### src/rtl/sequence_generator.sv
// Sequence generator: drives a programmed sequence of symbols onto a
// valid/ready symbol bus. It can repeat the sequence, insert idle gaps after
// every accepted symbol, and be aborted at any time.
module sequence_generator #(
  parameter int                          DATA_W     = 3,
  parameter int                          SEQ_LEN    = 3,
  parameter logic [SEQ_LEN*DATA_W-1:0]   SEQ        = {3'b100, 3'b010, 3'b001},
  parameter logic [DATA_W-1:0]           IDLE_SYM   = 3'b000,
  parameter int                          GAP_CYCLES = 0,
  parameter int                          CNT_W      = 8,
  localparam int                         IDX_W      = (SEQ_LEN > 1) ? $clog2(SEQ_LEN) : 1
) (
  input  logic              clk,
  input  logic              reset,
  input  logic              start,
  input  logic [CNT_W-1:0]  repeat_cnt,
  input  logic              abort,
  output logic [DATA_W-1:0] data,
  output logic              data_valid,
  input  logic              data_ready,
  output logic              busy,
  output logic              done,
  output logic [IDX_W-1:0]  sym_idx
);

  localparam int               GAP_W    = (GAP_CYCLES > 1) ? $clog2(GAP_CYCLES) : 1;
  localparam int               GAP_LASTI = (GAP_CYCLES > 0) ? GAP_CYCLES - 1 : 0;
  localparam logic [GAP_W-1:0] GAP_LAST = GAP_W'(GAP_LASTI);
  localparam logic [IDX_W-1:0] IDX_LAST = IDX_W'(SEQ_LEN - 1);
  localparam bit               HAS_GAP  = (GAP_CYCLES > 0);

  typedef enum logic [1:0] {
    S_IDLE = 2'd0,
    S_SEND = 2'd1,
    S_GAP  = 2'd2
  } state_t;

  state_t             state_reg, state_next;
  logic [IDX_W-1:0]   idx_reg, idx_next;
  logic [CNT_W-1:0]   rep_reg, rep_next;
  logic [GAP_W-1:0]   gap_reg, gap_next;
  logic               done_reg, done_next;
  logic               advance;

  // Unpack the sequence parameter into an indexable symbol table.
  logic [DATA_W-1:0]  seq_rom [SEQ_LEN];

  genvar gi;
  generate
    for (gi = 0; gi < SEQ_LEN; gi++) begin : g_rom
      assign seq_rom[gi] = SEQ[gi*DATA_W +: DATA_W];
    end
  endgenerate

  // State register; reset overrides every other input.
  always_ff @(posedge clk) begin
    if (reset) begin
      state_reg <= S_IDLE;
      idx_reg   <= '0;
      rep_reg   <= '0;
      gap_reg   <= '0;
      done_reg  <= 1'b0;
    end else begin
      state_reg <= state_next;
      idx_reg   <= idx_next;
      rep_reg   <= rep_next;
      gap_reg   <= gap_next;
      done_reg  <= done_next;
    end
  end

  // Next-state logic: start/abort handling, handshake, gap timing, advance.
  always_comb begin
    state_next = state_reg;
    idx_next   = idx_reg;
    rep_next   = rep_reg;
    gap_next   = gap_reg;
    done_next  = 1'b0;
    advance    = 1'b0;

    case (state_reg)
      S_IDLE: begin
        // The done cycle itself does not accept a new start.
        if (start && !abort && !done_reg) begin
          state_next = S_SEND;
          idx_next   = '0;
          rep_next   = (repeat_cnt == '0) ? CNT_W'(1) : repeat_cnt;
        end
      end
      S_SEND: begin
        if (abort) begin
          state_next = S_IDLE;
          idx_next   = '0;
        end else if (data_ready) begin
          if (HAS_GAP) begin
            state_next = S_GAP;
            gap_next   = '0;
          end else begin
            advance = 1'b1;
          end
        end
      end
      S_GAP: begin
        if (abort) begin
          state_next = S_IDLE;
          idx_next   = '0;
        end else if (gap_reg == GAP_LAST) begin
          advance = 1'b1;
        end else begin
          gap_next = gap_reg + 1'b1;
        end
      end
      default: begin
        state_next = S_IDLE;
        idx_next   = '0;
      end
    endcase

    // Move to the next symbol, the next repetition, or finish.
    if (advance) begin
      if (idx_reg != IDX_LAST) begin
        idx_next   = idx_reg + 1'b1;
        state_next = S_SEND;
      end else if (rep_reg > CNT_W'(1)) begin
        idx_next   = '0;
        rep_next   = rep_reg - 1'b1;
        state_next = S_SEND;
      end else begin
        idx_next   = '0;
        rep_next   = '0;
        state_next = S_IDLE;
        done_next  = 1'b1;
      end
    end
  end

  // Output decode from the registered state.
  always_comb begin
    data_valid = (state_reg == S_SEND);
    data       = data_valid ? seq_rom[idx_reg] : IDLE_SYM;
    busy       = (state_reg != S_IDLE);
    done       = done_reg;
    sym_idx    = idx_reg;
  end

endmodule

### config.mk
export PLATFORM = asap7
export DESIGN_NAME = sequence_generator
export DESIGN_NICKNAME = d
export VERILOG_FILES = /design/src/rtl/sequence_generator.sv
export SDC_FILE = /design/constraint.sdc
export NUM_CORES = 1
export LEC_CHECK = 0
export ABC_AREA = 1
export BUFFER_PORTS_ARGS = -buffer_cell BUFx2_ASAP7_75t_R
export CAP_MARGIN = 20
export CORE_ASPECT_RATIO = 0.6
export CORE_MARGIN = 0.5
export CORE_UTILIZATION = 40
export CORNER = BC
export CTS_CLUSTER_DIAMETER = 50
export DETAILED_ROUTE_END_ITERATION = 10
export HOLD_SLACK_MARGIN = 3.0
export SLEW_MARGIN = 20
export SYNTH_ARGS = -nofsm -noshare
export SYNTH_HDL_FRONTEND = slang
export SYNTH_SLANG_ARGS = --single-unit
### constraint.sdc
# times in ps, capacitances in fF
create_clock -name clk -period 190 [get_ports clk]
set_input_delay 19 -clock clk [delete_from_list [all_inputs] [get_ports clk]]
set_output_delay 19 -clock clk [all_outputs]
set_load 2 [all_outputs]
### asap7_excerpts/config.mk
# Some lines of asap7/config.mk
# The design's config.mk overrides what is set with ?=.
export DONT_USE_CELLS          = *x1p*_ASAP7* *xp*_ASAP7*
export DONT_USE_CELLS          += SDF* ICG*
export MIN_ROUTING_LAYER       ?= M2
export MIN_CLK_ROUTING_LAYER   ?= M4
export MAX_ROUTING_LAYER       ?= M7
### asap7_excerpts/tech.lef
# Some lines of asap7/lef/asap7_tech_1x_201209.lef
LAYER M2
  TYPE ROUTING ;
  DIRECTION HORIZONTAL ;
  WIDTH 0.018 ;
  PITCH 0.045 0.036 ;
END M2
LAYER M3
  TYPE ROUTING ;
  DIRECTION VERTICAL ;
  PITCH 0.036 ;
  WIDTH 0.018 ;
END M3
LAYER M4
  TYPE ROUTING ;
  DIRECTION HORIZONTAL ;
  PITCH 0.048 ;
  WIDTH 0.024 ;
END M4
LAYER M5
  TYPE ROUTING ;
  DIRECTION VERTICAL ;
  PITCH 0.048 ;
  WIDTH 0.024 ;
END M5
LAYER M6
  TYPE ROUTING ;
  DIRECTION HORIZONTAL ;
  PITCH 0.064 ;
  WIDTH 0.032 ;
END M6
LAYER M7
  TYPE ROUTING ;
  DIRECTION VERTICAL ;
  PITCH 0.064 ;
  WIDTH 0.032 ;
  TYPE ROUTING ;
  DIRECTION VERTICAL ;
END M7
# Some lines of asap7/lef/asap7sc7p5t_28_R_1x_220121a.lef
SITE asap7sc7p5t
  CLASS CORE ;
  SIZE 0.054 BY 0.270 ;
END asap7sc7p5t
### asap7_excerpts/setRC.tcl
# Some lines of asap7/setRC.tcl
# kohm/um and fF/um, for estimates until the routed wires are extracted.
set_layer_rc -layer M2 -resistance 4.62311E-02 -capacitance 1.84542E-01
set_layer_rc -layer M3 -resistance 3.63251E-02 -capacitance 1.53955E-01
set_layer_rc -layer M4 -resistance 2.03083E-02 -capacitance 1.89434E-01
set_layer_rc -layer M5 -resistance 1.93005E-02 -capacitance 1.71593E-01
set_layer_rc -layer M6 -resistance 1.18619E-02 -capacitance 1.76146E-01
set_layer_rc -layer M7 -resistance 1.25311E-02 -capacitance 1.47030E-01
set_wire_rc -signal -resistance 3.23151E-02 -capacitance 1.73323E-01
set_wire_rc -clock -resistance 5.13971E-02 -capacitance 1.44549E-01
### asap7_excerpts/cells.lib
/* Excerpt of the cell library that the flow read, with its values unchanged. Cells: for some kinds
   of gate, the type with the most total area after synthesis (run 1). Some cells of the worst setup
   path after synthesis (run 1) are included. Delay tables are given for some arcs of that path, cut
   to the rows and columns near its slews and loads. Further tables are examples, with their first
   few index points only. All files have the units and conditions of the first. Other cells,
   attributes and tables are omitted. */
/* asap7/lib/NLDM/asap7sc7p5t_AO_RVT_FF_nldm_211120.lib.gz */
library (asap7sc7p5t_AO_RVT_FF_nldm_211120) {
  delay_model : table_lookup;
  capacitive_load_unit (1,ff);
  leakage_power_unit : "1pW";
  time_unit : "1ps";
  voltage_unit : "1V";
  input_threshold_pct_fall : 50;
  input_threshold_pct_rise : 50;
  nom_temperature : 0;
  nom_voltage : 0.77;
  output_threshold_pct_fall : 50;
  output_threshold_pct_rise : 50;
  slew_lower_threshold_pct_fall : 10;
  slew_lower_threshold_pct_rise : 10;
  slew_upper_threshold_pct_fall : 90;
  slew_upper_threshold_pct_rise : 90;
  operating_conditions (PVT_0P77V_0C) {
    process : 1;
    temperature : 0;
    voltage : 0.77;
  }
  lu_table_template (delay_template_7x7_x1) {
    variable_1 : input_net_transition;
    variable_2 : total_output_net_capacitance;
  }
  power_lut_template (power_template_7x7_x1) {
    variable_1 : input_transition_time;
    variable_2 : total_output_net_capacitance;
  }
  cell (AO21x1_ASAP7_75t_R) {
    area : 0.08748;
    pin (Y) {
      direction : output;
      function : "(A1 * A2) + (B)";
      timing () {
        related_pin : "A1";
        timing_sense : positive_unate;
        timing_type : combinational;
        cell_fall (delay_template_7x7_x1) {
          index_1 ("10, 20, 40");
          index_2 ("0.72, 1.44");
          values ( \
            "15.7496, 17.9323", \
            "18.6259, 20.8265", \
            "22.8343, 25.0844" \
          );
        }
      }
    }
    pin (A1) {
      direction : input;
      capacitance : 0.620008;
      rise_capacitance : 0.620008;
      fall_capacitance : 0.611597;
    }
    pin (A2) {
      direction : input;
      capacitance : 0.634173;
      rise_capacitance : 0.634173;
      fall_capacitance : 0.634001;
    }
    pin (B) {
      direction : input;
      capacitance : 0.634463;
      rise_capacitance : 0.626818;
      fall_capacitance : 0.634463;
    }
  }
  cell (AOI21x1_ASAP7_75t_R) {
    area : 0.11664;
    leakage_power () {
      value : 80.7926;
    }
    pin (Y) {
      direction : output;
      function : "(!A1 * !B) + (!A2 * !B)";
      timing () {
        related_pin : "A1";
        timing_sense : negative_unate;
        timing_type : combinational;
        cell_rise (delay_template_7x7_x1) {
          index_1 ("10, 20, 40");
          index_2 ("0.72, 1.44");
          values ( \
            "8.06032, 10.0689", \
            "9.52115, 11.8893", \
            "11.7436, 14.5985" \
          );
        }
      }
      timing () {
        related_pin : "A2";
        timing_sense : negative_unate;
        timing_type : combinational;
        cell_rise (delay_template_7x7_x1) {
          index_1 ("10, 20, 40");
          index_2 ("0.36, 0.72");
          values ( \
            "7.76555, 8.77546", \
            "9.39493, 10.5845", \
            "11.7534, 13.1869" \
          );
        }
      }
      internal_power () {
        related_pin : "B";
        when : "(!A1 * !A2)";
        rise_power (power_template_7x7_x1) {
          index_1 ("5, 10, 20");
          index_2 ("0.36, 0.72, 1.44");
          values ( \
            "0.3248, 0.329582, 0.334552", \
            "0.319334, 0.321987, 0.326667", \
            "0.323579, 0.324528, 0.326231" \
          );
        }
      }
    }
    pin (A1) {
      direction : input;
      capacitance : 1.23979;
      rise_capacitance : 1.22328;
      fall_capacitance : 1.23979;
    }
    pin (A2) {
      direction : input;
      capacitance : 1.08977;
      rise_capacitance : 1.08884;
      fall_capacitance : 1.08977;
    }
    pin (B) {
      direction : input;
      capacitance : 1.24162;
      rise_capacitance : 1.24162;
      fall_capacitance : 1.23913;
    }
  }
}
/* asap7/lib/NLDM/asap7sc7p5t_SIMPLE_RVT_FF_nldm_211120.lib.gz */
library (asap7sc7p5t_SIMPLE_RVT_FF_nldm_250407) {
  lu_table_template (delay_template_7x7) {
    variable_1 : input_net_transition;
    variable_2 : total_output_net_capacitance;
  }
  cell (NAND2x1_ASAP7_75t_R) {
    area : 0.08748;
    cell_leakage_power : 73.0228;
    leakage_power () {
      value : 73.0228;
    }
    pin (Y) {
      direction : output;
      function : "(!A) + (!B)";
      timing () {
        related_pin : "A";
        timing_sense : negative_unate;
        timing_type : combinational;
        cell_rise (delay_template_7x7) {
          index_1 ("10, 20, 40");
          index_2 ("5.76, 11.52, 23.04");
          values ( \
            "23.0008, 38.2052, 68.507", \
            "26.4519, 41.6977, 72.0438", \
            "33.49, 48.736, 79.0879" \
          );
        }
      }
    }
    pin (A) {
      direction : input;
      capacitance : 1.07898;
      rise_capacitance : 1.07898;
      fall_capacitance : 1.04531;
    }
    pin (B) {
      direction : input;
      capacitance : 1.08055;
      rise_capacitance : 1.07894;
      fall_capacitance : 1.08055;
    }
  }
  cell (NOR2x1_ASAP7_75t_R) {
    area : 0.08748;
    cell_leakage_power : 45.8729;
    leakage_power () {
      value : 45.8729;
    }
    pin (Y) {
      direction : output;
      function : "(!A * !B)";
      timing () {
        related_pin : "B";
        timing_sense : negative_unate;
        timing_type : combinational;
        cell_fall (delay_template_7x7) {
          index_1 ("40, 80, 160");
          index_2 ("1.44, 2.88, 5.76");
          values ( \
            "14.5169, 20.0074, 28.5541", \
            "18.6409, 25.8586, 37.1815", \
            "24.149, 33.5791, 48.4299" \
          );
        }
      }
    }
    pin (A) {
      direction : input;
      capacitance : 1.08944;
      rise_capacitance : 1.05275;
      fall_capacitance : 1.08944;
    }
    pin (B) {
      direction : input;
      capacitance : 1.10419;
      rise_capacitance : 1.10419;
      fall_capacitance : 1.10223;
    }
  }
}
/* asap7/lib/NLDM/asap7sc7p5t_SEQ_RVT_FF_nldm_220123.lib */
library (asap7sc7p5t_SEQ_RVT_FF_nldm_220123) {
  lu_table_template (delay_template_7x7) {
    variable_1 : input_net_transition;
    variable_2 : total_output_net_capacitance;
  }
  power_lut_template (passive_power_template_7x1) {
    variable_1 : input_transition_time;
  }
  cell (DFFHQNx1_ASAP7_75t_R) {
    area : 0.2916;
    leakage_power () {
      value : 150.698;
    }
    pin (QN) {
      direction : output;
      function : "IQN";
      timing () {
        related_pin : "CLK";
        timing_sense : non_unate;
        timing_type : rising_edge;
        cell_fall (delay_template_7x7) {
          index_1 ("5, 10, 20");
          index_2 ("2.88, 5.76, 11.52");
          values ( \
            "41.5655, 50.4255, 65.2031", \
            "43.095, 51.954, 66.7169", \
            "45.8049, 54.6668, 69.46" \
          );
        }
      }
    }
    pin (CLK) {
      direction : input;
      capacitance : 0.52201;
      rise_capacitance : 0.517449;
      fall_capacitance : 0.52201;
      internal_power () {
        when : "(!D * !QN)";
        fall_power (passive_power_template_7x1) {
          index_1 ("5, 10, 20");
          values ( \
            "0.729938, 0.724046, 0.718802" \
          );
        }
      }
    }
    pin (D) {
      direction : input;
      capacitance : 0.62135;
      rise_capacitance : 0.62135;
      fall_capacitance : 0.619256;
    }
    ff (IQN,IQNN) {
      clocked_on : "CLK";
      next_state : "!D";
    }
  }
}
* Word-level counts from Yosys, hierarchy flattened *
Index checks and enable logic that the tools add are counted.

storage, ports and cells
  bits in registers = 14
  input port bits = 13
  output and inout port bits = 8
  logic and storage cells = 56

cells by class
  $add $sub $neg = 3
  order comparisons = 2
  eq/ne operators = 5
  multiplexer cells = 27
  bitwise gates (word level) = 3
  reduce and logical (&&, ||, !) cells = 11

operators by type and width
  operator               number
  $mux W8                6
  $mux W2                6
  $mux W3                3
  $gt A8 B1 Y1 const B   1
  $logic_not A8 Y1       1
  $mux W1                8
  $pmux W2 S2            2
  $sub A8 B1 Y8 const B  1
  $bmux W3 S2            1
  $reduce_and A2 Y1      2
  $ge A3 B3 Y1 const B   1
  $ne A3 B1 Y1 const B   1
  $ne A3 B3 Y1 const B   1
  $not A2 Y3             1
  $reduce_or A3 Y1       1
  $add A2 B1 Y2 const B  1
  $eq A2 B1 Y1 const B   1
  $eq A2 B2 Y1 const B   1
  $logic_and A1 B1 Y1    2
  $logic_not A1 Y1       2
  $logic_not A2 Y1       1
  $ne A2 B2 Y1 const B   1
  $not A1 Y1             2
  $pmux W1 S2            1
  other kinds (3)        3

* Logic depth before layout (Yosys ltp) *
Gate-level depths: netlist (run 1).

  word-level depth = 7
  gate-level depth with buffers = 8
  mapped depth without buffers = 8

* Worst setup path before layout (run 1) *
No wires, ideal clock.

  path kind = flip-flop to flip-flop
  from = register rep_reg[0]
  to = register rep_reg[5]
  library setup time = 14.1 ps
  data arrival time = 149.2 ps
  data required time = 175.9 ps
  path slack = 26.7 ps
  cell stages (with the launch flop) = 7
  buffers on the path = 0
  period minus slack after synthesis = 163.3 ps
  cell sequence = DFFHQNx1 NAND2x1 NOR2x1 AO21x1 AOI21x1 NAND2x1 AOI21x1

between the ends
  cells in the longest elaborated chain, start to end = 4
  elaborated cells between the ends (all ways) = 5
  classes of those cells = add/sub (1); order compare (1); mux (3)

RTL lines
  element                                        line      text
  from (decl)                                    40        logic [CNT_W-1:0] rep_reg, rep_next;
  from (signal assigned)                         66        rep_reg <= rep_next;
  $sub A8 B1 Y8 or $gt A8 B1 Y1 (tied branches)  126, 124
  $mux W8 *                                      124       end else if (rep_reg > CNT_W'(1)) begin
  $mux W8 *                                      121       if (idx_reg != IDX_LAST) begin
  $mux W8 *                                      120       if (advance) begin

Every way passes the cells marked *; elsewhere a longest branch is shown, timed or not.
A chain may end at the register's enable or synchronous reset.

* Final worst setup path (run 1) *
  from = register rep_reg[4]
  to = register rep_reg[5]

The elaborated chain is that of the path after synthesis.

* The excerpt's cells in the synthesized netlist (run 1) *
instances and area
  cell              number  area of all instances (um2)
  DFFHQNx1          12      3.499
  AOI21x1           13      1.516
  NAND2x1           16      1.400
  NOR2x1            13      1.137
  AO21x1            5       0.437
  other types (16)  63      5.847
  total             122     13.836

* Slew, load and delay along the worst setup path after synthesis (run 1) *
No wires, ideal clock.

launch
  path kind = flip-flop to flip-flop
  launch clock arrival = 0.0 ps

arcs
  cell      pins       edge in and out  input slew (ps)  load (fF)  arc delay (ps)  arrival at the output (ps)
  DFFHQNx1  CLK -> QN  rise -> fall     0.0              5.40       47.8            47.8
  NAND2x1   A -> Y     fall -> rise     36.5             6.11       33.2            81.0
  NOR2x1    B -> Y     rise -> fall     45.4             3.05       21.3            102.3
  AO21x1    A1 -> Y    fall -> fall     25.4             1.24       21.4            123.6
  AOI21x1   A1 -> Y    fall -> rise     10.0             1.08       9.1             132.7
  NAND2x1   B -> Y     rise -> fall     15.0             1.09       8.0             140.7
  AOI21x1   A2 -> Y    fall -> rise     10.1             0.62       8.5             149.2

end of the path
  data arrival time = 149.2 ps
  data required time = 175.9 ps
  path slack = 26.7 ps

==> results of run 1 <==
-- worst register-to-register path, stage delays in order (launching register included) --
cell	delay, ps
DFFHQNx1	48
NAND2x1	26
NOR2x1	17
NAND2x2	20
NOR2x2	18
AOI21x1	15
NAND2x1	9
AOI21x1	9
-- cells in the final DEF, fill, tap and decap left out, drive strengths merged --
| master | n |
|---|---|
| AND2 | 10 |
| AND3 | 5 |
| AO21 | 5 |
| AOI21 | 13 |
| AOI22 | 1 |
| BUF | 26 |
| DFFHQN | 12 |
| INV | 21 |
| NAND2 | 20 |
| NAND3 | 1 |
| NOR2 | 17 |
| NOR3 | 2 |
| OA21 | 6 |
| OAI21 | 5 |
| OR3 | 1 |
| OR4 | 1 |
-- kinds of logic after synthesis --
kind of cell / after synthesis / synth area share
buffers and inverters: 23 / 0.0843
DFF: 12 / 0.253
AOI/OAI and AO/OA: 30 / 0.238
and+or+nand+nor: 57 / 0.425
-- routing by layer --
layer	up-vias	share of wire	global-route usage
M1	431	-	-
M2	553	0.44	0.173
M3	56	0.45	0.139
M4	18	0.081	0.0356
M5	0	0.019	0.00905
M6	0	0	0
M7	-	0	0
-- where the power goes --
| part | switching, mW | internal, mW | total [mW] |
|---|---|---|---|
| Clock | 0.0351 | 0.0339 | 0.0690 |
| Sequential | 0.00519 | 0.100 | 0.106 |
| Combinational | 0.0480 | 0.0331 | 0.0812 |
| Total | 0.0883 | 0.168 | 0.256 |
-- worst min-delay path by stage --
stage | to | start | depth (start not counted) | slack, ps
CTS | rep_reg[7]$_SDFF_PP0_ | repeat_cnt[7] | 3 | 3
finish | rep_reg[7]$_SDFF_PP0_ | repeat_cnt[7] | 3 | 4
global route | rep_reg[7]$_SDFF_PP0_ | repeat_cnt[7] | 3 | 3
global placement | rep_reg[7]$_SDFF_PP0_ | repeat_cnt[7] | 3 | 38
floorplan | rep_reg[7]$_SDFF_PP0_ | repeat_cnt[7] | 2 | 24
detailed placement | rep_reg[7]$_SDFF_PP0_ | repeat_cnt[7] | 3 | 40
-- metrics by stage --
step           hold WS, ps  power (mW)   util  worst slack (ps)
6_report              3.72       0.256  0.512              17.7
3_5_place_dp          39.7       0.191  0.501              19.4
4_1_cts               3.49       0.258  0.512              20.0
3_3_place_gp          38.4       0.190  0.501              24.1
5_1_grt               3.38       0.264  0.512              15.0
2_1_floorplan         24.1       0.174      -              26.7
-- layout make-up --
class,instances,area [µm²],area share
Multi-Input combinational cell,87,9.17,0.553
Clock buffer,4,0.335,0.0202
Sequential cell,12,3.50,0.211
Inverter,21,1.02,0.0615
Tap cell,32,0.933,0.0562
Timing Repair Buffer,22,1.63,0.0984
==> flow_summary.toml, run 1 <==
[setup_path]
ff2ff_path_depth = 7
crit_start = "rep_reg[4]$_SDFF_PP0_"
reg2reg_to = "rep_reg[5]$_SDFF_PP0_"
critPathBufInv = 0
cp.depth = 7
endpoint = "rep_reg[5]$_SDFF_PP0_"
critPathSlowestCell = "DFFHQNx1"
crit_path_start_kind = "flip-flop"
cp_top_family = "simple AND/OR/NAND/NOR gates"
r2r_start = "rep_reg[4]$_SDFF_PP0_"
r2r_slack_ps = 18
crit_fanout = 6
crit_path_end_kind = "flip-flop"
required_ps = 210
crit_arrival_ps = 193
crit_type = "flip-flop to flip-flop"
crit_chain = "NAND2x1, NOR2x1, NAND2x2, NOR2x2, AOI21x1, NAND2x1, AOI21x1"
worst_path_largest_cell_delay_ps = 48

[floorplan]
core-area_um2 = 32.4
fp.dieW_um = 8.59
start_util = 0.427
die_area_um2 = 47.7
io_pins = 21
rows = 16
die_h_um = 5.56

[clock_network]
path_clk_slew_ps = 19
cts_tree = "built"
cts.sinks = 12
ctsHtreeMaxLevel = 1
cts_root_buf = "BUFx2"
cts-resized-gates = 0
cts_buffers = 3
ctsHoldBuffers = 0
cts_buffer_depth = 2
postCtsSetupRepairBufs = 0
clock_latency_ps = 32

[placement]
gp_congestion = 0.489
placedCellCount = 174
hpwl_um = 217
io_buffer_count = 20
postPlaceCellArea_um2 = 16.3

[sta]
hold_violations = 0
fmax_ghz = 5.81
slew_headroom = 0.854
max_slew.worst_pin.slew_ps = 46.7
period_minus_slack_ps = 172
clock_skew_ps = 2.63
setup_viol = 0
slew_viol_final = 0
tns_ps = 0
rsz0062_at_grt = "false"
post-route-period-util = 0.907

[synthesis]
synth_top_area_cell = "DFFHQNx1"
ys_warn_count = 1
yosys.area.top_type_share = 0.253
netlist-cell-type-count = 21
netlist_instances = 122
synthTopCellsByCount = "INVx1, NAND2x1, AOI21x1, NOR2x1, DFFHQNx1"
synthFlopType = "DFFHQNx1"
syn_area_per_cell_um2 = 0.113
synth-seq-cells = 12
synthArstFlopShare = 0
ys_top_cells_by_area = "DFFHQNx1, AOI21x1, NAND2x1"
yosysMostFrequentCell = "INVx1"
ys_seq_area_frac = 0.253
synth_area_um2 = 13.8
synth_fp_nets = 135

[cells_and_area]
largest_reg_flops = 8
design_area_um2 = 16.6
insertedDiodeCount = 0
fin_nets = 160
drive_gt1_frac = 0.370
finalNonFillerCells = 178
fill_cells = 187
area_growth_pct = 19.9

[global_route]
grt_max_degree = 10
grt_pass1_wl_um = 427
grt_pass1_vias = 989
grt_use_total = 0.0737
grt-ovfl-total = 0

[drt]
wirelength_um = 258
dr.pass1.iters = 2
drt-initial-drc-count = 4
wl_m3_um = 116
drc = 0
via_per_inst = 5.94
drt-m2-wl_um = 114
vias = 1058
drt-wirelength-per-cell_um = 1.45
ant_nets = 0
dr_wl_m4_um = 21

[power]
ir_drop_uv = 3830
leakage_nw = 10.5
p_per_area_nw_per_um2 = 15400

[flow_run]
drv_cap = 0

[outcome]
run_status = "finished, final reports clean"

[hold_path]
hold_path.class = "input pin to flip-flop"
No activity file was read; power rests on OpenSTA's default activity.
==> run 2: changes to the inputs <==
Settings changed: BUFFER_PORTS_ARGS -buffer_cell BUFx2_ASAP7_75t_R to -buffer_cell BUFx4_ASAP7_75t_R, CORE_MARGIN 0.5 to 1.5.
==> run 2 against run 1 <==
  * Critical endpoint is now data[0]
  * Setup slack improved by 5.1 ps
  * Clock-buffer cell count unchanged
  * Sequential share of layout area decreased by 0.92 points
  * Utilization increased by 2.0 points
  * Largest cell class unchanged
  * Cell area increased by 4.6%
  * Highest routed layer unchanged
  * Maximum frequency increased by 3.0%
==> flow_summary.toml, run 2 (synthesis gave the netlist of run 1 again) <==
[drt]
wirelength_um = 267
ant_nets = 0
vias = 1039
dr_wl_m4_um = 19
via_per_inst = 5.77
drt-initial-drc-count = 12
wl_m3_um = 109
drc = 0
drt-wirelength-per-cell_um = 1.48
dr.pass1.iters = 2
drt-m2-wl_um = 124

[power]
combPwrFrac = 0.333
p_switching_uw = 86.6
p_sw_frac = 0.334
p_seq_frac = 0.406
leakage_nw = 11.5
p_per_area_nw_per_um2 = 14900
pwr-share-clk = 0.261
ir_drop_uv = 2750
p_int_uw = 173

[sta]
setup_viol = 0
rsz0062_at_grt = "false"
max_slew.worst_pin.slew_ps = 46.7
period_minus_slack_ps = 167
hold_violations = 0
fmax_ghz = 5.98
slew_headroom = 0.854
clock_skew_ps = 1.97
post-route-period-util = 0.880
slew_viol_final = 0
tns_ps = 0

[floorplan]
fp.dieW_um = 10.6
die_h_um = 7.56
core-area_um2 = 32.7
die_area_um2 = 80.0
rows = 16
io_pins = 21
start_util = 0.424

[cells_and_area]
layout_commonest_cell = "BUFx4"
layout_common_cells = "BUFx4, INVx1, NAND2x1"
insertedDiodeCount = 0
design_area_um2 = 17.4
drive_gt1_frac = 0.378
largest_reg_flops = 8
area_growth_pct = 25.4
fill_cells = 188
fin_nets = 162

[setup_path]
crit_arrival_ps = 148
ff2ff_path_depth = 6
worst_path_largest_cell_delay_ps = 51
required_ps = 171
r2r_slack_ps = 24
crit_path_end_kind = "output pin"
crit_chain = "INVx1, AND3x1, BUFx4"
critPathSlowestCell = "DFFHQNx1"
crit_start = "state_reg[0]$_SDFFE_PP0P_"
crit_fanout = 6
r2r_start = "rep_reg[1]$_SDFF_PP0_"
reg2reg_to = "rep_reg[5]$_SDFF_PP0_"
crit_type = "flip-flop to output pin"
endpoint = "data[0]"
crit_path_start_kind = "flip-flop"

[hold_path]
hp-start = "reset"
hold_path.class = "input pin to flip-flop"

[clock_network]
cts-resized-gates = 0
cts_tree = "built"
ctsHtreeMaxLevel = 1
cts.sinks = 12
cts_buffers = 3
ctsHoldBuffers = 0
path_clk_slew_ps = 18
cts_buffer_depth = 2
cts_root_buf = "BUFx2"
clock_latency_ps = 31
postCtsSetupRepairBufs = 0

[global_route]
grt_pass1_wl_um = 451
grt_max_degree = 10
grt-ovfl-total = 0
grt_pass1_vias = 1010
grt_use_total = 0.0442

[outcome]
run_status = "finished, final reports clean"

[flow_run]
drv_cap = 0

[placement]
hpwl_um = 228
io_buffer_count = 20
gp_congestion = 0.486
postPlaceCellArea_um2 = 17.0
run 2: cell count changes in the layout (fill, tap and decap cells not counted):
cell | before | now
BUFx4 | 0 | 20
BUFx2 | 23 | 3
BUFx3 | 2 | 4
run 2: final cells by class:
class / instances / area [µm²] / share of cell area
repair buffers: 24 / 2.39 / 0.138
multi-input cells: 87 / 9.17 / 0.529
well taps: 32 / 0.933 / 0.0538
inverters: 21 / 1.02 / 0.0588
clock buffers: 4 / 0.335 / 0.0193
flip-flops and latches: 12 / 3.50 / 0.202
run 2: stage by stage:
step / hold WS, ps / worst slack (ps) / power (mW) / cells / utilization
after CTS: 4.01 / 21.6 / 0.261 / 180 / 0.531
after detailed placement: 39.6 / 24.0 / 0.196 / 176 / 0.521
final: 4.23 / 22.8 / 0.259 / 180 / 0.531
after global routing: 3.56 / 16.6 / 0.268 / 180 / 0.531
after floorplan: 24.1 / 26.7 / 0.174 / 122 / -
after global placement: 39.0 / 25.0 / 0.195 / 176 / 0.521
run 2: routing by layer:
| metal | share of wire | up-vias | global-route usage |
|---|---|---|---|
| M6 | 0 | 0 | 0 |
| M5 | 0.049 | 0 | 0.0110 |
| M3 | 0.41 | 38 | 0.0748 |
| M7 | 0 | - | 0 |
| M4 | 0.071 | 17 | 0.0244 |
| M1 | - | 436 | - |
| M2 | 0.46 | 548 | 0.107 |
run 2: power groups by stage:
stage,combinational (mW),sequential [mW],clock [mW]
floorplan,0.0647,0.109,0
global placement,0.0865,0.109,0
detailed placement,0.0866,0.109,0
CTS,0.0868,0.105,0.0687
global route,0.0901,0.106,0.0718
finish,0.0863,0.105,0.0677
run 2: worst min-delay path by stage:
stage                                  endpoint  slack [ps]  cells after the start
final                     rep_reg[1]$_SDFF_PP0_           4                      2
after global routing      rep_reg[1]$_SDFF_PP0_           4                      2
after CTS                 rep_reg[7]$_SDFF_PP0_           4                      2
after detailed placement  rep_reg[7]$_SDFF_PP0_          40                      2
after global placement    rep_reg[2]$_SDFF_PP0_          39                      2
after floorplan           rep_reg[7]$_SDFF_PP0_          24                      2
run 2: critical path, delay by kind of cell (launching register included):
kind | cells | cell delay, ps
DFF | 1 | 51
buffers and inverters | 2 | 43
and+or+nand+nor | 1 | 22
